--- src/rtl/traffic_pkg.sv ---
`default_nettype none
// +----------------------------------------------------------------------------+
// | traffic_pkg                                                                |
// | Shared lamp indices, digit slots, segment table and FSM encoding.          |
// | Revision: 1.0                                                              |
// +----------------------------------------------------------------------------+
package traffic_pkg;

  localparam int NS_RED    = 5;
  localparam int NS_YELLOW = 4;
  localparam int NS_GREEN  = 3;
  localparam int EW_RED    = 2;
  localparam int EW_YELLOW = 1;
  localparam int EW_GREEN  = 0;

  localparam logic [1:0] DIG_EW_UNITS = 2'd0;
  localparam logic [1:0] DIG_EW_TENS  = 2'd1;
  localparam logic [1:0] DIG_NS_UNITS = 2'd2;
  localparam logic [1:0] DIG_NS_TENS  = 2'd3;

  localparam logic [6:0] SEG_BLANK = 7'h7F;
  localparam logic [6:0] SEG_DASH  = 7'h3F;

  // Active-low {g,f,e,d,c,b,a} patterns for digits 0..9
  localparam logic [6:0] SEG_LUT [10] = '{
    7'h40, 7'h79, 7'h24, 7'h30, 7'h19,
    7'h12, 7'h02, 7'h78, 7'h00, 7'h10
  };

  typedef enum logic [1:0] {
    IDLE  = 2'd0,
    LOAD  = 2'd1,
    SHIFT = 2'd2,
    DONE  = 2'd3
  } state_e;

  function automatic logic [6:0] seg_of(input logic [3:0] d);
    seg_of = (d <= 4'd9) ? SEG_LUT[d] : SEG_DASH;
  endfunction

  // Each direction must show exactly one lamp, and the two greens never together
  function automatic logic lamps_legal(input logic [5:0] l);
    lamps_legal = ($countones(l[NS_RED:NS_GREEN]) == 1) &&
                  ($countones(l[EW_RED:EW_GREEN]) == 1) &&
                  !(l[NS_GREEN] && l[EW_GREEN]);
  endfunction

endpackage
`default_nettype wire

--- src/rtl/traffic_countdown_display_bin2bcd_seq.sv ---
`default_nettype none
// +----------------------------------------------------------------------------+
// | bin2bcd_seq                                                                |
// | Single-channel sequential double-dabble converter, one bit per ce tick.    |
// | Revision: 1.0                                                              |
// +----------------------------------------------------------------------------+
module bin2bcd_seq #(
  parameter int BIN_W = 7
) (
  input  logic             clk_i,
  input  logic             rst_ni,
  input  logic             ce_i,
  input  logic             start_i,
  input  logic             shift_i,
  input  logic [BIN_W-1:0] bin_i,
  output logic [7:0]       bcd_o,
  output logic             done_o
);

  localparam int CW = (BIN_W > 1) ? $clog2(BIN_W) : 1;

  logic [BIN_W-1:0] bin_q, bin_d;
  logic [7:0]       bcd_q, bcd_d, adj;
  logic [CW-1:0]    cnt_q, cnt_d;

  always_comb begin
    adj = bcd_q;
    if (adj[3:0] >= 4'd5) adj[3:0] = adj[3:0] + 4'd3;
    if (adj[7:4] >= 4'd5) adj[7:4] = adj[7:4] + 4'd3;
    bin_d = bin_q;
    bcd_d = bcd_q;
    cnt_d = cnt_q;
    if (start_i) begin
      bin_d = bin_i;
      bcd_d = '0;
      cnt_d = '0;
    end else if (shift_i) begin
      {bcd_d, bin_d} = {adj, bin_q} << 1;
      cnt_d          = cnt_q + 1'b1;
    end
  end

  always_ff @(posedge clk_i or negedge rst_ni) begin
    if (!rst_ni) begin
      bin_q <= '0;
      bcd_q <= '0;
      cnt_q <= '0;
    end else if (ce_i) begin
      bin_q <= bin_d;
      bcd_q <= bcd_d;
      cnt_q <= cnt_d;
    end
  end

  // Asserted during the tick that performs the final shift
  assign done_o = shift_i && (cnt_q == CW'(BIN_W - 1));
  assign bcd_o  = bcd_q;

endmodule
`default_nettype wire

--- src/rtl/traffic_countdown_display.sv ---
`default_nettype none
// +----------------------------------------------------------------------------+
// | traffic_countdown_display                                                  |
// | Converts NS/EW time-left to BCD and scans a 4-digit active-low display.    |
// | Optional blink of yellow-direction digits: TRAFFIC_DISPLAY_BLINK_EN.       |
// | Revision: 1.0                                                              |
// +----------------------------------------------------------------------------+
module traffic_countdown_display
  import traffic_pkg::*;
#(
  parameter int _lightsWidth   = 6,
  parameter int _timeLeftWidth = 7,
  parameter int _scanDiv       = 16,
  parameter int _blinkDiv      = 64
) (
  input  logic                      clk,
  input  logic                      rst,
  input  logic                      ce,
  input  logic [_lightsWidth-1:0]   lights,
  input  logic [_timeLeftWidth-1:0] timeLeftNS,
  input  logic [_timeLeftWidth-1:0] timeLeftEW,
  output logic [6:0]                seg,
  output logic [3:0]                an,
  output logic                      dp
);

  localparam int PW = (_scanDiv > 1) ? $clog2(_scanDiv) : 1;

  state_e state_q, state_d;
  logic   start, shift, commit, done_ns, done_ew;

  logic [_timeLeftWidth-1:0] clamp_ns, clamp_ew;
  logic [7:0]                bcd_ns, bcd_ew;

  logic [_lightsWidth-1:0] lcap_q, lcap_d, disp_l_q, disp_l_d;
  logic [7:0]              disp_ns_q, disp_ns_d, disp_ew_q, disp_ew_d;
  logic [PW-1:0]           presc_q, presc_d;
  logic [1:0]              digit_q, digit_d;
  logic [6:0]              seg_q, seg_d;
  logic [3:0]              an_q, an_d;
  logic                    dp_q, dp_d;
  logic                    blank_ns, blank_ew;

  assign clamp_ns = (timeLeftNS > _timeLeftWidth'(99)) ? _timeLeftWidth'(99) : timeLeftNS;
  assign clamp_ew = (timeLeftEW > _timeLeftWidth'(99)) ? _timeLeftWidth'(99) : timeLeftEW;

  always_comb begin
    state_d = state_q;
    start   = 1'b0;
    shift   = 1'b0;
    commit  = 1'b0;
    case (state_q)
      IDLE:  state_d = LOAD;
      LOAD: begin
        start   = 1'b1;
        state_d = SHIFT;
      end
      SHIFT: begin
        shift = 1'b1;
        if (done_ns && done_ew) state_d = DONE;
      end
      DONE: begin
        commit  = 1'b1;
        state_d = LOAD;
      end
      default: state_d = IDLE;
    endcase
  end

  bin2bcd_seq #(.BIN_W(_timeLeftWidth)) u_bcd_ns (
    .clk_i   (clk),
    .rst_ni  (rst),
    .ce_i    (ce),
    .start_i (start),
    .shift_i (shift),
    .bin_i   (clamp_ns),
    .bcd_o   (bcd_ns),
    .done_o  (done_ns)
  );

  bin2bcd_seq #(.BIN_W(_timeLeftWidth)) u_bcd_ew (
    .clk_i   (clk),
    .rst_ni  (rst),
    .ce_i    (ce),
    .start_i (start),
    .shift_i (shift),
    .bin_i   (clamp_ew),
    .bcd_o   (bcd_ew),
    .done_o  (done_ew)
  );

  always_comb begin
    lcap_d    = start  ? lights : lcap_q;
    disp_l_d  = commit ? lcap_q : disp_l_q;
    disp_ns_d = commit ? bcd_ns : disp_ns_q;
    disp_ew_d = commit ? bcd_ew : disp_ew_q;
    if (presc_q == PW'(_scanDiv - 1)) begin
      presc_d = '0;
      digit_d = digit_q + 2'd1;
    end else begin
      presc_d = presc_q + 1'b1;
      digit_d = digit_q;
    end
  end

`ifdef TRAFFIC_DISPLAY_BLINK_EN
  localparam int BW = (_blinkDiv > 1) ? $clog2(_blinkDiv) : 1;

  logic [BW-1:0] blink_q, blink_d;
  logic          phase_q, phase_d;
  logic          blink_wrap;

  assign blink_wrap = (blink_q == BW'(_blinkDiv - 1));
  assign blink_d    = blink_wrap ? '0 : blink_q + 1'b1;
  assign phase_d    = phase_q ^ blink_wrap;
  assign blank_ns   = disp_l_d[NS_YELLOW] && phase_d;
  assign blank_ew   = disp_l_d[EW_YELLOW] && phase_d;

  always_ff @(posedge clk or negedge rst) begin
    if (!rst) begin
      blink_q <= '0;
      phase_q <= 1'b0;
    end else if (ce) begin
      blink_q <= blink_d;
      phase_q <= phase_d;
    end
  end
`else
  assign blank_ns = 1'b0;
  assign blank_ew = 1'b0;
`endif

  // Outputs are decoded from next-state values so seg/an/dp move with the scan index
  always_comb begin
    seg_d = SEG_DASH;
    an_d  = ~(4'b0001 << digit_d);
    dp_d  = 1'b1;
    if (lamps_legal(disp_l_d)) begin
      case (digit_d)
        DIG_EW_UNITS: begin
          seg_d = seg_of(disp_ew_d[3:0]);
          dp_d  = ~disp_l_d[EW_YELLOW];
          if (blank_ew) begin
            seg_d = SEG_BLANK;
            dp_d  = 1'b1;
          end
        end
        DIG_EW_TENS: begin
          seg_d = (disp_ew_d[7:4] == 4'd0 || blank_ew) ? SEG_BLANK : seg_of(disp_ew_d[7:4]);
        end
        DIG_NS_UNITS: begin
          seg_d = seg_of(disp_ns_d[3:0]);
          dp_d  = ~disp_l_d[NS_YELLOW];
          if (blank_ns) begin
            seg_d = SEG_BLANK;
            dp_d  = 1'b1;
          end
        end
        default: begin
          seg_d = (disp_ns_d[7:4] == 4'd0 || blank_ns) ? SEG_BLANK : seg_of(disp_ns_d[7:4]);
        end
      endcase
    end
  end

  always_ff @(posedge clk or negedge rst) begin
    if (!rst) begin
      state_q   <= IDLE;
      lcap_q    <= '0;
      disp_l_q  <= '0;
      disp_ns_q <= '0;
      disp_ew_q <= '0;
      presc_q   <= '0;
      digit_q   <= '0;
      seg_q     <= SEG_BLANK;
      an_q      <= 4'hF;
      dp_q      <= 1'b1;
    end else if (ce) begin
      state_q   <= state_d;
      lcap_q    <= lcap_d;
      disp_l_q  <= disp_l_d;
      disp_ns_q <= disp_ns_d;
      disp_ew_q <= disp_ew_d;
      presc_q   <= presc_d;
      digit_q   <= digit_d;
      seg_q     <= seg_d;
      an_q      <= an_d;
      dp_q      <= dp_d;
    end
  end

  assign seg = seg_q;
  assign an  = an_q;
  assign dp  = dp_q;

endmodule
`default_nettype wire

--- config.mk ---
export PLATFORM = asap7
export DESIGN_NAME = traffic_countdown_display
export DESIGN_NICKNAME = d
export VERILOG_FILES = /design/src/rtl/traffic_pkg.sv /design/src/rtl/traffic_countdown_display_bin2bcd_seq.sv /design/src/rtl/traffic_countdown_display.sv
export SDC_FILE = /design/constraint.sdc
export NUM_CORES = 1
export LEC_CHECK = 0
export ABC_CLOCK_PERIOD_IN_PS = 370
export BUFFER_PORTS_ARGS = -buffer_cell BUFx4_ASAP7_75t_R
export CORE_ASPECT_RATIO = 0.8
export CORE_MARGIN = 1.5
export CORE_UTILIZATION = 65
export CORNER = BC
export CTS_BUF_LIST = BUFx16f_ASAP7_75t_R
export CTS_CLUSTER_DIAMETER = 5
export DETAILED_ROUTE_END_ITERATION = 10
export PLACE_DENSITY = 0.94
export SLEW_MARGIN = 20
export SYNTH_ARGS = -nofsm -noshare
export SYNTH_HDL_FRONTEND = slang
export SYNTH_SLANG_ARGS = --single-unit
--- constraint.sdc ---
# times in ps, capacitances in fF
create_clock -name clk -period 370 [get_ports clk]
set_input_delay 0 -clock clk [delete_from_list [all_inputs] [get_ports clk]]
set_output_delay 0 -clock clk [all_outputs]
set_load 3 [all_outputs]
==> impl_results.md, run 1 <==
* Yosys top cell area share at 0.3981
* Global-route wire length before repair at 2747 um
* Layout area overhead at 16.11%
* IO Pins at 35
* CP cell instances: BUFx3 > INVx3 > OR3x1 > NAND2x1 > OAI22x1 > AO21x1 > BUFx2
* Vias at around 6100
* Post-detail-place hpwl at about 1100 um
* Reg area at about 32 um2
* Hold Vio Cnt, Final at 9
* Comb power frac at 0.587
* Vias in the first global route at approximately 5600
* Register area share after synthesis at 0.3981
* Die Area at 199.0 um2
* Crit path time final at 290.9 ps
* Violated checks: hold timing
* Critical path arrival at around 320 ps
* Int Pwr at 1583 uW
* Root Buffer: BUFx16f
* Total gr overflow at 0
* Unique masters post-synth at 36
* Die Wd at between 15 and 20 um
* Final Cycle Share at 0.7862
* Sw frac at 0.4271
* Clk Latency, worst-skew pair at between 30 and 40 ps
* Post-Synthesis Cell Area at about 80 um2
* GRT M4 Usage at 0.02481
* Initial Util at 0.6655
* Core area at 120.2 um2
* Switch Pwr at ~1200 uW
* Min Hold Slack at -3.639 ps
* Detail Route Antenna Nets at 0
* Initial DRC count at 250
* Yosys warnings at 1
* Largest net degree at the start of global routing at 85
* Finish-stage setup viols at 0
* Row count at 36
* TNS Setup at 0 ps
* CTS clock-pin slew for the worst setup and hold paths at between 10 and 15 ps
* RSZ-0062 raised after global routing: no
* Power per cell area at 29750 nW/um2
* M2 Track Usage GR at 0.2296
* 1st-pass router iterations at 4
* Synthesized area per cell at ~0.14 um2
* WS Path Type: reg2reg
* Share of power burned in registers at 0.273
* CTS tree: built
* Hold WC Path Type: in2async
* Synth area leaders: DFFASRHQNx1, AO21x1, OA21x2
* Critical path's slowest cell: NAND2x1
* Fin. max-slew vios at 0
* Maximum buffer depth of the clock tree at 2
* Leakage power at approximately 0.047 uW
* Peak supply drop at ~7.6 mV
* Total CTS buffers at 9
* Least-Margin Pin Slew at between 200 and 250 ps
* All-layer global routing usage at 0.1025
* Cell taking the most area after synthesis: DFFASRHQNx1
* Port Buffers at 34
* M3 Resource Use GR at 0.2222
* Diodes inserted at 0
* Setup crit start kind: flop
* Flops & latches, synth at 84
* DRT Wirelength at between 1500 and 2000 um
* Syn Inst Count at 579
* WP data required at between 400 and 500 ps
* CTS sink cnt at 84
* Multi-input logic area at ~43 um2
* Die height at between 10 and 15 um
* Share of layout cells above drive strength 1 at 0.2989
* Rel. slew slack at 0.2645
* Worst setup margin at 79.12 ps
* Via-to-Cell Ratio at between 7 and 8
* CP Max Fanout at 33
* Pre-CTS WS at about 100 ps
* Post-CTS resize count at 0
* WL/cell at 2.102 um
* Grt peak-use layer: M2
* Filler cell count at between 500 and 600
* Fin nets at roughly 730
* FMAX at 3.438 GHz
* Final Skew at 4.493 ps
* Remaining DRCs at 0
* Worst stage delay on the critical path at around 71 ps
* Clock share of power at 0.139
* H-tree Lvls at 3
* Crit. End Element: flop
* Status: finished, violations left
* Routability Congestion at between 0.5 and 0.6
* MaxCap Viol Count at 0
cell usage in the layout, fill, tap and decap left out, drive strengths merged:
| cell | instances |
|---|---|
| AND2 | 23 |
| AND3 | 26 |
| AND5 | 1 |
| AO21 | 77 |
| AO211 | 4 |
| AO22 | 9 |
| AO221 | 12 |
| AO222 | 2 |
| AO32 | 6 |
| AOI21 | 21 |
| AOI211 | 2 |
| AOI22 | 1 |
| BUF | 88 |
| CKINVDC | 1 |
| DFFASRHQN | 84 |
| INV | 56 |
| NAND2 | 29 |
| NOR2 | 43 |
| NOR3 | 2 |
| OA21 | 39 |
| OA211 | 21 |
| OA22 | 3 |
| OA31 | 3 |
| OAI21 | 16 |
| OAI22 | 14 |
| OR2 | 7 |
| OR3 | 22 |
| OR4 | 5 |
| TIEHI | 84 |
| XNOR2 | 9 |
| XOR2 | 6 |
state kept, by name, summed over array words and instances (netlist names):
signal,flops
disp_ew_q,8
disp_ns_q,8
u_bcd_ew.bcd_o,8
u_bcd_ns.bcd_o,8
seg,7
u_bcd_ew.bin_q,7
u_bcd_ns.bin_q,7
disp_l_q,6
lcap_q,6
an,4
presc_q,4
u_bcd_ew.cnt_q,3
u_bcd_ns.cnt_q,3
digit_q,2
state_q,2
dp,1
power by group through the flow:
stage / Clock, uW / Combinational [uW] / Sequential [uW]
after floorplan: 0 / 1480 / 690
after global placement: 0 / 1530 / 750
after detailed placement: 0 / 1560 / 757
after CTS: 384 / 1600 / 752
after global routing: 396 / 1680 / 766
final: 384 / 1620 / 756
timing repair:
action,4_1_cts,5_1_grt
hold buffers,39,0
hold endpoints to repair,41,0
setup buffers,0,0
area by class of cell:
class | instances | area share
Tap cell | 72 | 0.02261
Sequential cell | 84 | 0.3429
Clock inverter | 7 | 0.008006
Inverter | 50 | 0.02386
Timing Repair Buffer | 79 | 0.07363
Multi-Input combinational cell | 403 | 0.4584
Clock buffer | 9 | 0.03108
Tie cell | 84 | 0.03956
routing by layer:
layer | wire length [um] | part of all wire
M2 | 536 | 0.32
M3 | 884 | 0.53
M4 | 202 | 0.12
M5 | 32 | 0.019
M6 | 0 | 0
M7 | 0 | 0
cell usage after synthesis:
| cell type | count |
|---|---|
| AO222x2 | 2 |
| NOR2x2 | 1 |
| OAI22x1 | 14 |
| AO221x1 | 12 |
| AND5x1 | 1 |
| AO21x1 | 77 |
| AOI211x1 | 2 |
| AND2x2 | 23 |
| NOR3x1 | 2 |
| OR4x1 | 5 |
| OA21x2 | 39 |
| OA211x2 | 21 |
| NOR2x1 | 42 |
| TIEHIx1 | 1 |
| OA22x2 | 3 |
| BUFx4f | 1 |
| AO32x1 | 6 |
| OR2x2 | 7 |
| AO211x2 | 4 |
| INVx3 | 1 |
| INVx1 | 49 |
| AOI21x1 | 21 |
| AO22x1 | 9 |
| DFFASRHQNx1 | 84 |
| NAND2x1 | 29 |
| AOI22x1 | 1 |
| BUFx3 | 4 |
| BUFx6f | 3 |
| OA31x2 | 3 |
| OR3x1 | 21 |
| XOR2x2 | 6 |
| OAI21x1 | 16 |
| XNOR2x2 | 9 |
| OR3x2 | 1 |
| BUFx2 | 33 |
| AND3x1 | 26 |
metrics by stage:
step           power, uW  utilization  std cells  instance area [um2]  hold WS (ps)
2_1_floorplan       2175            -        662                83.62        -25.79
3_3_place_gp        2284       0.7188        733                86.40         20.50
3_5_place_dp        2320       0.7188        733                86.40         20.61
4_1_cts             2739       0.7727        788                92.87         1.045
5_1_grt             2846       0.7727        788                92.87         2.363
6_report            2763       0.7727        788                92.87        -3.639
final timing paths:
path                          startpoint                end  slack, ps  depth (start not counted)
max                           state_q[1]  u_bcd_ew.bin_q[3]         79                          7
min                                  rst         digit_q[0]         -4                          2
max reg2reg                   state_q[1]  u_bcd_ew.bin_q[3]         79                          7
min reg2reg                           dp                 dp         39                          1
max in group asynchronous            rst                 dp        262                          2
min in group clk           timeLeftNS[6]  u_bcd_ns.bin_q[2]          2                          4
logic make-up after synthesis:
| kind of cell | count (synthesis) | share of synthesized area |
|---|---|---|
| DFF | 84 | 0.3981 |
| and+or+nand+nor | 158 | 0.1768 |
| xor gates and xnor gates | 15 | 0.03008 |
| other | 1 | 0.0005468 |
| AOI/OAI and AO/OA | 230 | 0.3254 |
| buffers and inverters | 91 | 0.06908 |
worst max-delay path: cells and delay by family, from the launching register on:
family	cells	cell delay (ps)
AO/OA/AOI/OAI	2	37
buffers and inverters	3	73
flip-flops	1	49
AND/OR/NAND/NOR	2	120
No activity file was read; power rests on OpenSTA's default activity.
==> run 2: changes to the inputs <==
--- a/config.mk
+++ b/config.mk
@@ -5,16 +5,17 @@
 export SDC_FILE = /design/constraint.sdc
 export NUM_CORES = 1
 export LEC_CHECK = 0
-export ABC_CLOCK_PERIOD_IN_PS = 370
+export ABC_AREA = 1
+export ABC_CLOCK_PERIOD_IN_PS = 296
 export BUFFER_PORTS_ARGS = -buffer_cell BUFx4_ASAP7_75t_R
 export CORE_ASPECT_RATIO = 0.8
 export CORE_MARGIN = 1.5
-export CORE_UTILIZATION = 65
+export CORE_UTILIZATION = 62
 export CORNER = BC
 export CTS_BUF_LIST = BUFx16f_ASAP7_75t_R
 export CTS_CLUSTER_DIAMETER = 5
 export DETAILED_ROUTE_END_ITERATION = 10
-export PLACE_DENSITY = 0.94
+export PLACE_DENSITY = 0.91
 export SLEW_MARGIN = 20
 export SYNTH_ARGS = -nofsm -noshare
 export SYNTH_HDL_FRONTEND = slang
==> constraint.sdc (replaced) <==
# times in ps, capacitances in fF
create_clock -name clk -period 296 [get_ports clk]
set_input_delay 0 -clock clk [delete_from_list [all_inputs] [get_ports clk]]
set_output_delay 0 -clock clk [all_outputs]
set_load 3 [all_outputs]
==> impl_results.md, run 2 <==
* Status: finished, final reports clean
* Routability Congestion at ~0.58
* CP bufs+invs at 1
* Post-Synthesis Cell Area at approximately 80 um2
* Commonest cells post-synth: INVx1, DFFASRHQNx1, NOR2x1
* Peak supply drop at 9.421 mV
* Fin nets at 767
* Worst setup margin at approximately 30 ps
* Crit path time final at 266.3 ps
* Post-detail-place hpwl at between 1000 and 1500 um
* Finish-stage setup viols at 0
* Critical path's slowest cell: DFFASRHQNx1
* Final Skew at 5.720 ps
* Pre-CTS WS at 35.83 ps
* CP dominant cell by count: NAND2x2
* Vias at a little under 6000
* Rel. slew slack at 0.5793
* Clk Latency, worst-skew pair at roughly 40 ps
* Share of power burned in registers at 0.252
* CTS tree: built
* WS Path Type: reg2reg
* Die Wd at ~16 um
* Initial Util at 0.6345
* Core area at 126.8 um2
* H-tree Lvls at 3
* Maximum buffer depth of the clock tree at 2
* CTS Hold Bufs at 22
* Share of layout cells above drive strength 1 at 0.1780
* Dominant synthesized flop cell: DFFASRHQNx1
* Synthesized area per cell at 0.1321 um2
* Final instance area at a little over 90 um2
* Sw frac at 0.4787
* Worst stage delay on the critical path at 60 ps
* Int Pwr at between 1500 and 2000 uW
* DRT Wirelength at 1529 um
* Unique masters post-synth at 33
* Register area share after synthesis at 0.3959
* Syn Inst Count at just over 600
* Crit. End Element: flop
* CP Max Fanout at 21
* Family with the most delay on the worst path: simple AND/OR/NAND/NOR gates
* Asr flop ratio synth at 1.000
* Hold WC Path Type: in2reg
* MaxCap Viol Count at 0
* RSZ-0062 raised after global routing: no
* Setup crit start kind: flop
* Row count at 37
* Synth area leaders: DFFASRHQNx1, OAI21x1, NOR2x1
* CP cell instances: INVx4 > NAND2x2 > OAI21x1 > NAND2x2 > NAND2x2 > OAI21x1 > NAND2x1 > NAND2x1 > NOR2x1 > AOI21x1
* Vias in the first global route at approximately 5500
* CTS sink cnt at 84
* Root Buffer: BUFx16f
* Yosys top cell area share at 0.3959
* Port Buffers at 34
* Cell taking the most area after synthesis: DFFASRHQNx1
* Most frequent cells in the layout: INVx1, DFFASRHQNx1, TIEHIx1, NOR2x1, OAI21x1
* Comb power frac at 0.593
* Die Area at between 200 and 250 um2
* TNS Setup at 0 ps
* Postcts setup bufs at 0
* Flops & latches, synth at between 80 and 90
* Post-CTS resize count at 0
* Critical path arrival at a little under 300 ps
* Commonest non-fill, non-tap cell in the layout: INVx1
* Final Cycle Share at 0.8996
* 1st-pass router iterations at 4
* All-layer global routing usage at 0.09383
* Least-Margin Pin Slew at about 130 ps
* Largest net degree at the start of global routing at 66
* Global-route wire length before repair at between 2000 and 3000 um
* Initial DRC count at 173
* Clock share of power at 0.155
* Diodes inserted at 0
* Detail Route Antenna Nets at 0
* Fin. max-slew vios at 0
* Placed cell areas at between 80 and 90 um2
* Power per cell area at about 32000 nW/um2
* Die height at around 13 um
* Switch Pwr at about 1400 uW
* Layout area overhead at 15.33%
* IO Pins at 35
* Via-to-Cell Ratio at between 7 and 8
* FMAX at approximately 3.8 GHz
* Remaining DRCs at 0
* Hold Vio Cnt, Final at 0
* Most numerous cell in the Yosys netlist: INVx1
* CTS clock-pin slew for the worst setup and hold paths at a little under 9 ps
* WL/cell at roughly 1.9 um
* Yosys warnings at 1
* Total CTS buffers at 9
* Total gr overflow at 0
* WP data required at 320 ps
* Leakage power at about 0.047 uW
run 2: cell types whose count changed after synthesis, sizes merged, moves of 19 or more:
cell	before	now
OA211	21	2
OAI21	16	72
AO21	77	56
OR3	22	3
NAND2	29	66
NOR2	43	79
INV	50	96
OA21	39	13
run 2: cell families after synthesis:
group | after synthesis | synth area share
simple gates | 189 | 0.2168
xor+xnor | 13 | 0.02592
compound gates | 202 | 0.2744
buf+inv | 120 | 0.08646
other cells | 1 | 0.0005438
flops | 84 | 0.3959
run 2: worst min-delay path, stage by stage:
cell and delay (ps):
BUFx4 16, NAND2x1 8, AND3x1 13, AO221x1 14
run 2: cell type report:
type,instances,area (um2)
multi-input cells,404,41.60
fillers,596,34.00
inverters,96,4.330
well taps,74,2.158
repair buffers,65,5.919
clock buffers,9,2.887
tie cells,84,3.674
clock inverters,5,0.3645
flip-flops and latches,84,31.84
run 2: metrics by stage:
stage / power [uW] / std cells / hold slack [ps] / utilization
5_1_grt: 3111 / 821 / 1.045 / 0.7318
3_5_place_dp: 2528 / 785 / 21.37 / 0.6935
6_report: 3008 / 821 / 2.613 / 0.7318
4_1_cts: 3002 / 821 / 0.5917 / 0.7318
2_1_floorplan: 2366 / 692 / -25.79 / -
3_3_place_gp: 2484 / 785 / 20.68 / 0.6935
run 2: path summary, 6_finish.rpt:
path | end | slack, ps | cells after the start | startpoint
max in group asynchronous | u_bcd_ns.bcd_o[2] | 210 | 4 | rst
setup / recovery | seg[1] | 30 | 10 | state_q[1]
min in group asynchronous | u_bcd_ns.bin_q[0] | 4 | 3 | rst
hold / removal | u_bcd_ns.bin_q[3] | 3 | 4 | timeLeftNS[6]
setup reg to reg | seg[1] | 30 | 10 | state_q[1]
hold reg to reg | dp | 42 | 1 | dp
run 2: routing by layer:
metal / up-vias / track usage / wire [um]
M4: 46 / 0.02490 / 173
M7: - / 0 / 0
M6: 0 / 0 / 0
M1: 2186 / - / -
M3: 399 / 0.1947 / 793
M2: 3137 / 0.2147 / 520
M5: 2 / 0.02311 / 42
run 2: power groups by stage:
stage / Clock (uW) / Combinational, uW / Sequential, uW
floorplan: 0 / 1620 / 743
global placement: 0 / 1730 / 759
detailed placement: 0 / 1760 / 764
CTS: 468 / 1780 / 759
global route: 482 / 1860 / 768
finish: 466 / 1780 / 759
==> run 3: changes to the inputs <==
--- a/config.mk
+++ b/config.mk
@@ -6,16 +6,17 @@
 export NUM_CORES = 1
 export LEC_CHECK = 0
 export ABC_AREA = 1
-export ABC_CLOCK_PERIOD_IN_PS = 296
+export ABC_CLOCK_PERIOD_IN_PS = 220
 export BUFFER_PORTS_ARGS = -buffer_cell BUFx4_ASAP7_75t_R
 export CORE_ASPECT_RATIO = 0.8
 export CORE_MARGIN = 1.5
-export CORE_UTILIZATION = 62
+export CORE_UTILIZATION = 40
 export CORNER = BC
 export CTS_BUF_LIST = BUFx16f_ASAP7_75t_R
 export CTS_CLUSTER_DIAMETER = 5
 export DETAILED_ROUTE_END_ITERATION = 10
-export PLACE_DENSITY = 0.91
+export HOLD_SLACK_MARGIN = 12.0
+export PLACE_DENSITY = 0.68
 export SLEW_MARGIN = 20
 export SYNTH_ARGS = -nofsm -noshare
 export SYNTH_HDL_FRONTEND = slang
==> constraint.sdc (replaced) <==
# times in ps, capacitances in fF
create_clock -name clk -period 220 [get_ports clk]
set_input_delay 0 -clock clk [delete_from_list [all_inputs] [get_ports clk]]
set_output_delay 0 -clock clk [all_outputs]
set_load 3 [all_outputs]
==> impl_results.md, run 3 (same netlist as run 2, synthesis figures left out) <==
* Least-Margin Pin Slew at approximately 160 ps
* Die Area at 295.7 um2
* Hold Vio Cnt, Final at 0
* Status: finished, violations left
* Crit. End Element: flop
* CTS tree: built
* WL/cell at approximately 1.8 um
* Row count at 46
* Final Skew at around 3 ps
* Reg area at between 30 and 40 um2
* Remaining DRCs at 0
* IO Pins at 35
* Final Cycle Share at 1.024
* Via-to-Cell Ratio at about 6.5
* Maximum buffer depth of the clock tree at 2
* DRT Wirelength at approximately 1700 um
* Initial DRC count at roughly 110
* M3 Resource Use GR at 0.1496
* M2 Track Usage GR at 0.1669
* Final core utilization at 0.5335
* Commonest non-fill, non-tap cell in the layout: INVx1
* Total power at 4695 uW
* Port Buffers at 34
* H-tree Lvls at 3
* Sw frac at 0.4500
* FMAX at about 4.4 GHz
* MaxCap Viol Count at 0
* Comb power frac at 0.641
* Clock share of power at 0.144
* GRT M4 Usage at 0.01851
* WP data required at around 240 ps
* Violated checks: setup timing
* Total CTS buffers at 9
* Multi-input logic area at roughly 42 um2
* Hold WC Path Type: in2reg
* 1st-pass router iterations at 3
* Rel. slew slack at 0.5017
* Int Pwr at roughly 2600 uW
* Critical path arrival at around 250 ps
* WS Path Type: reg2reg
* Die height at between 15 and 20 um
* Share of layout cells above drive strength 1 at 0.2979
* RSZ-0062 raised after global routing: yes
* Finished Layout Cells at 958
* Fin. max-slew vios at 0
* Core area at a little under 200 um2
* Crit path time final at around 230 ps
* Die Wd at 18.85 um
* Diodes inserted at 0
* Layout area overhead at 30.32%
* Total gr overflow at 0
* CP Max Fanout at 6
* Filler cell count at about 940
* Share of power burned in registers at 0.215
* All-layer global routing usage at 0.07261
* Global-route wire length before repair at between 2000 and 3000 um
* Setup crit start kind: flop
* Grt peak-use layer: M2
* TNS Setup at -25.56 ps
* CTS sink cnt at 84
* Vias at between 6000 and 7000
* Power per cell area at around 45000 nW/um2
* Initial Util at 0.4093
* Largest net degree at the start of global routing at between 40 and 50
* Peak supply drop at around 15 mV
* Detail Route Antenna Nets at 0
* Most frequent cells in the layout: INVx1, DFFASRHQNx1, TIEHIx1, NOR2x1, OAI21x1
* Post-detail-place hpwl at about 1200 um
* Routability Congestion at about 0.55
* Leakage power at 0.05660 uW
* Fin nets at about 880
* CTS clock-pin slew for the worst setup and hold paths at a little over 10 ps
* Switch Pwr at between 2000 and 2500 uW
* Root Buffer: BUFx16f
* Worst setup margin at -5.204 ps
* Dpl cells at ~870
* Finish-stage setup viols at 7
* Vias in the first global route at 5948
* Clk Latency, worst-skew pair at 39 ps
run 3: changes by cell type in the layout (fill, tap and decap cells not counted), sizes merged:
| cell | previous run | this run |
|---|---|---|
| BUF | 74 | 190 |
| CKINVDC | 0 | 2 |
| NAND2 | 66 | 67 |
run 3: what timing repair did:
action / CTS / global route
gates cloned: 2 / 0
hold buffers: 60 / 0
hold endpoints to repair: 84 / 0
gates resized for setup: 9 / 5
setup buffers: 9 / 6
endpoints found under the setup margin: 7 / 8
pin swaps: 22 / 21
run 3: worst paths after layout:
kind	start	endpoint	slack (ps)	depth (start not counted)
min in group asynchronous	rst	u_bcd_ew.bin_q[1]	23	6
worst min register to register	dp	dp	41	1
worst max register to register	state_q[1]	seg[3]	-5	12
worst min-delay path	lights[5]	lcap_q[5]	14	5
max in group asynchronous	rst	disp_ns_q[6]	129	6
worst max-delay path	state_q[1]	seg[3]	-5	12
run 3: power by group through the flow:
| stage | combinational, uW | clock (uW) | sequential [uW] |
|---|---|---|---|
| CTS | 2950 | 680 | 1010 |
| global placement | 2780 | 0 | 1020 |
| detailed placement | 2810 | 0 | 1020 |
| floorplan | 2180 | 0 | 1000 |
| global route | 3130 | 695 | 1020 |
| finish | 3010 | 675 | 1010 |
run 3: area by class of cell:
type / instances / share of cell area
Inverter: 96 / 0.04159
Tie cell: 84 / 0.03505
Clock buffer: 9 / 0.02754
Sequential cell: 84 / 0.3038
Clock inverter: 7 / 0.01071
Tap cell: 92 / 0.02559
Timing Repair Buffer: 181 / 0.1548
Multi-Input combinational cell: 405 / 0.4010
run 3: metal layers:
layer / routed length [um] / share of wire / vias to the layer above
M1: - / - / 2423
M5: 45 / 0.026 / 0
M6: 0 / 0 / 0
M4: 156 / 0.090 / 46
M7: 0 / 0 / -
M2: 660 / 0.38 / 3451
M3: 867 / 0.50 / 343
run 3: stage by stage:
stage / hold slack (ps) / instance area [um2] / worst slack [ps]
4_1_cts: 12.05 / 104.1 / -3.815
3_3_place_gp: 20.67 / 94.33 / -3.848
5_1_grt: 14.18 / 104.8 / -12.06
6_report: 13.71 / 104.8 / -5.204
3_5_place_dp: 21.29 / 94.33 / -5.712
2_1_floorplan: -25.79 / 84.08 / 2.745
run 3: worst max-delay path, stage by stage (launching register included):
cell and delay [ps]:
DFFASRHQNx1 46, BUFx3 21, INVx4 9, NAND2x2 12, BUFx6f 19, OAI21x1 11
BUFx3 18, NAND2x1 11, NOR2x1 13, OAI21x1 10, NAND2x1 16, NOR2x1 11
AOI21x1 9
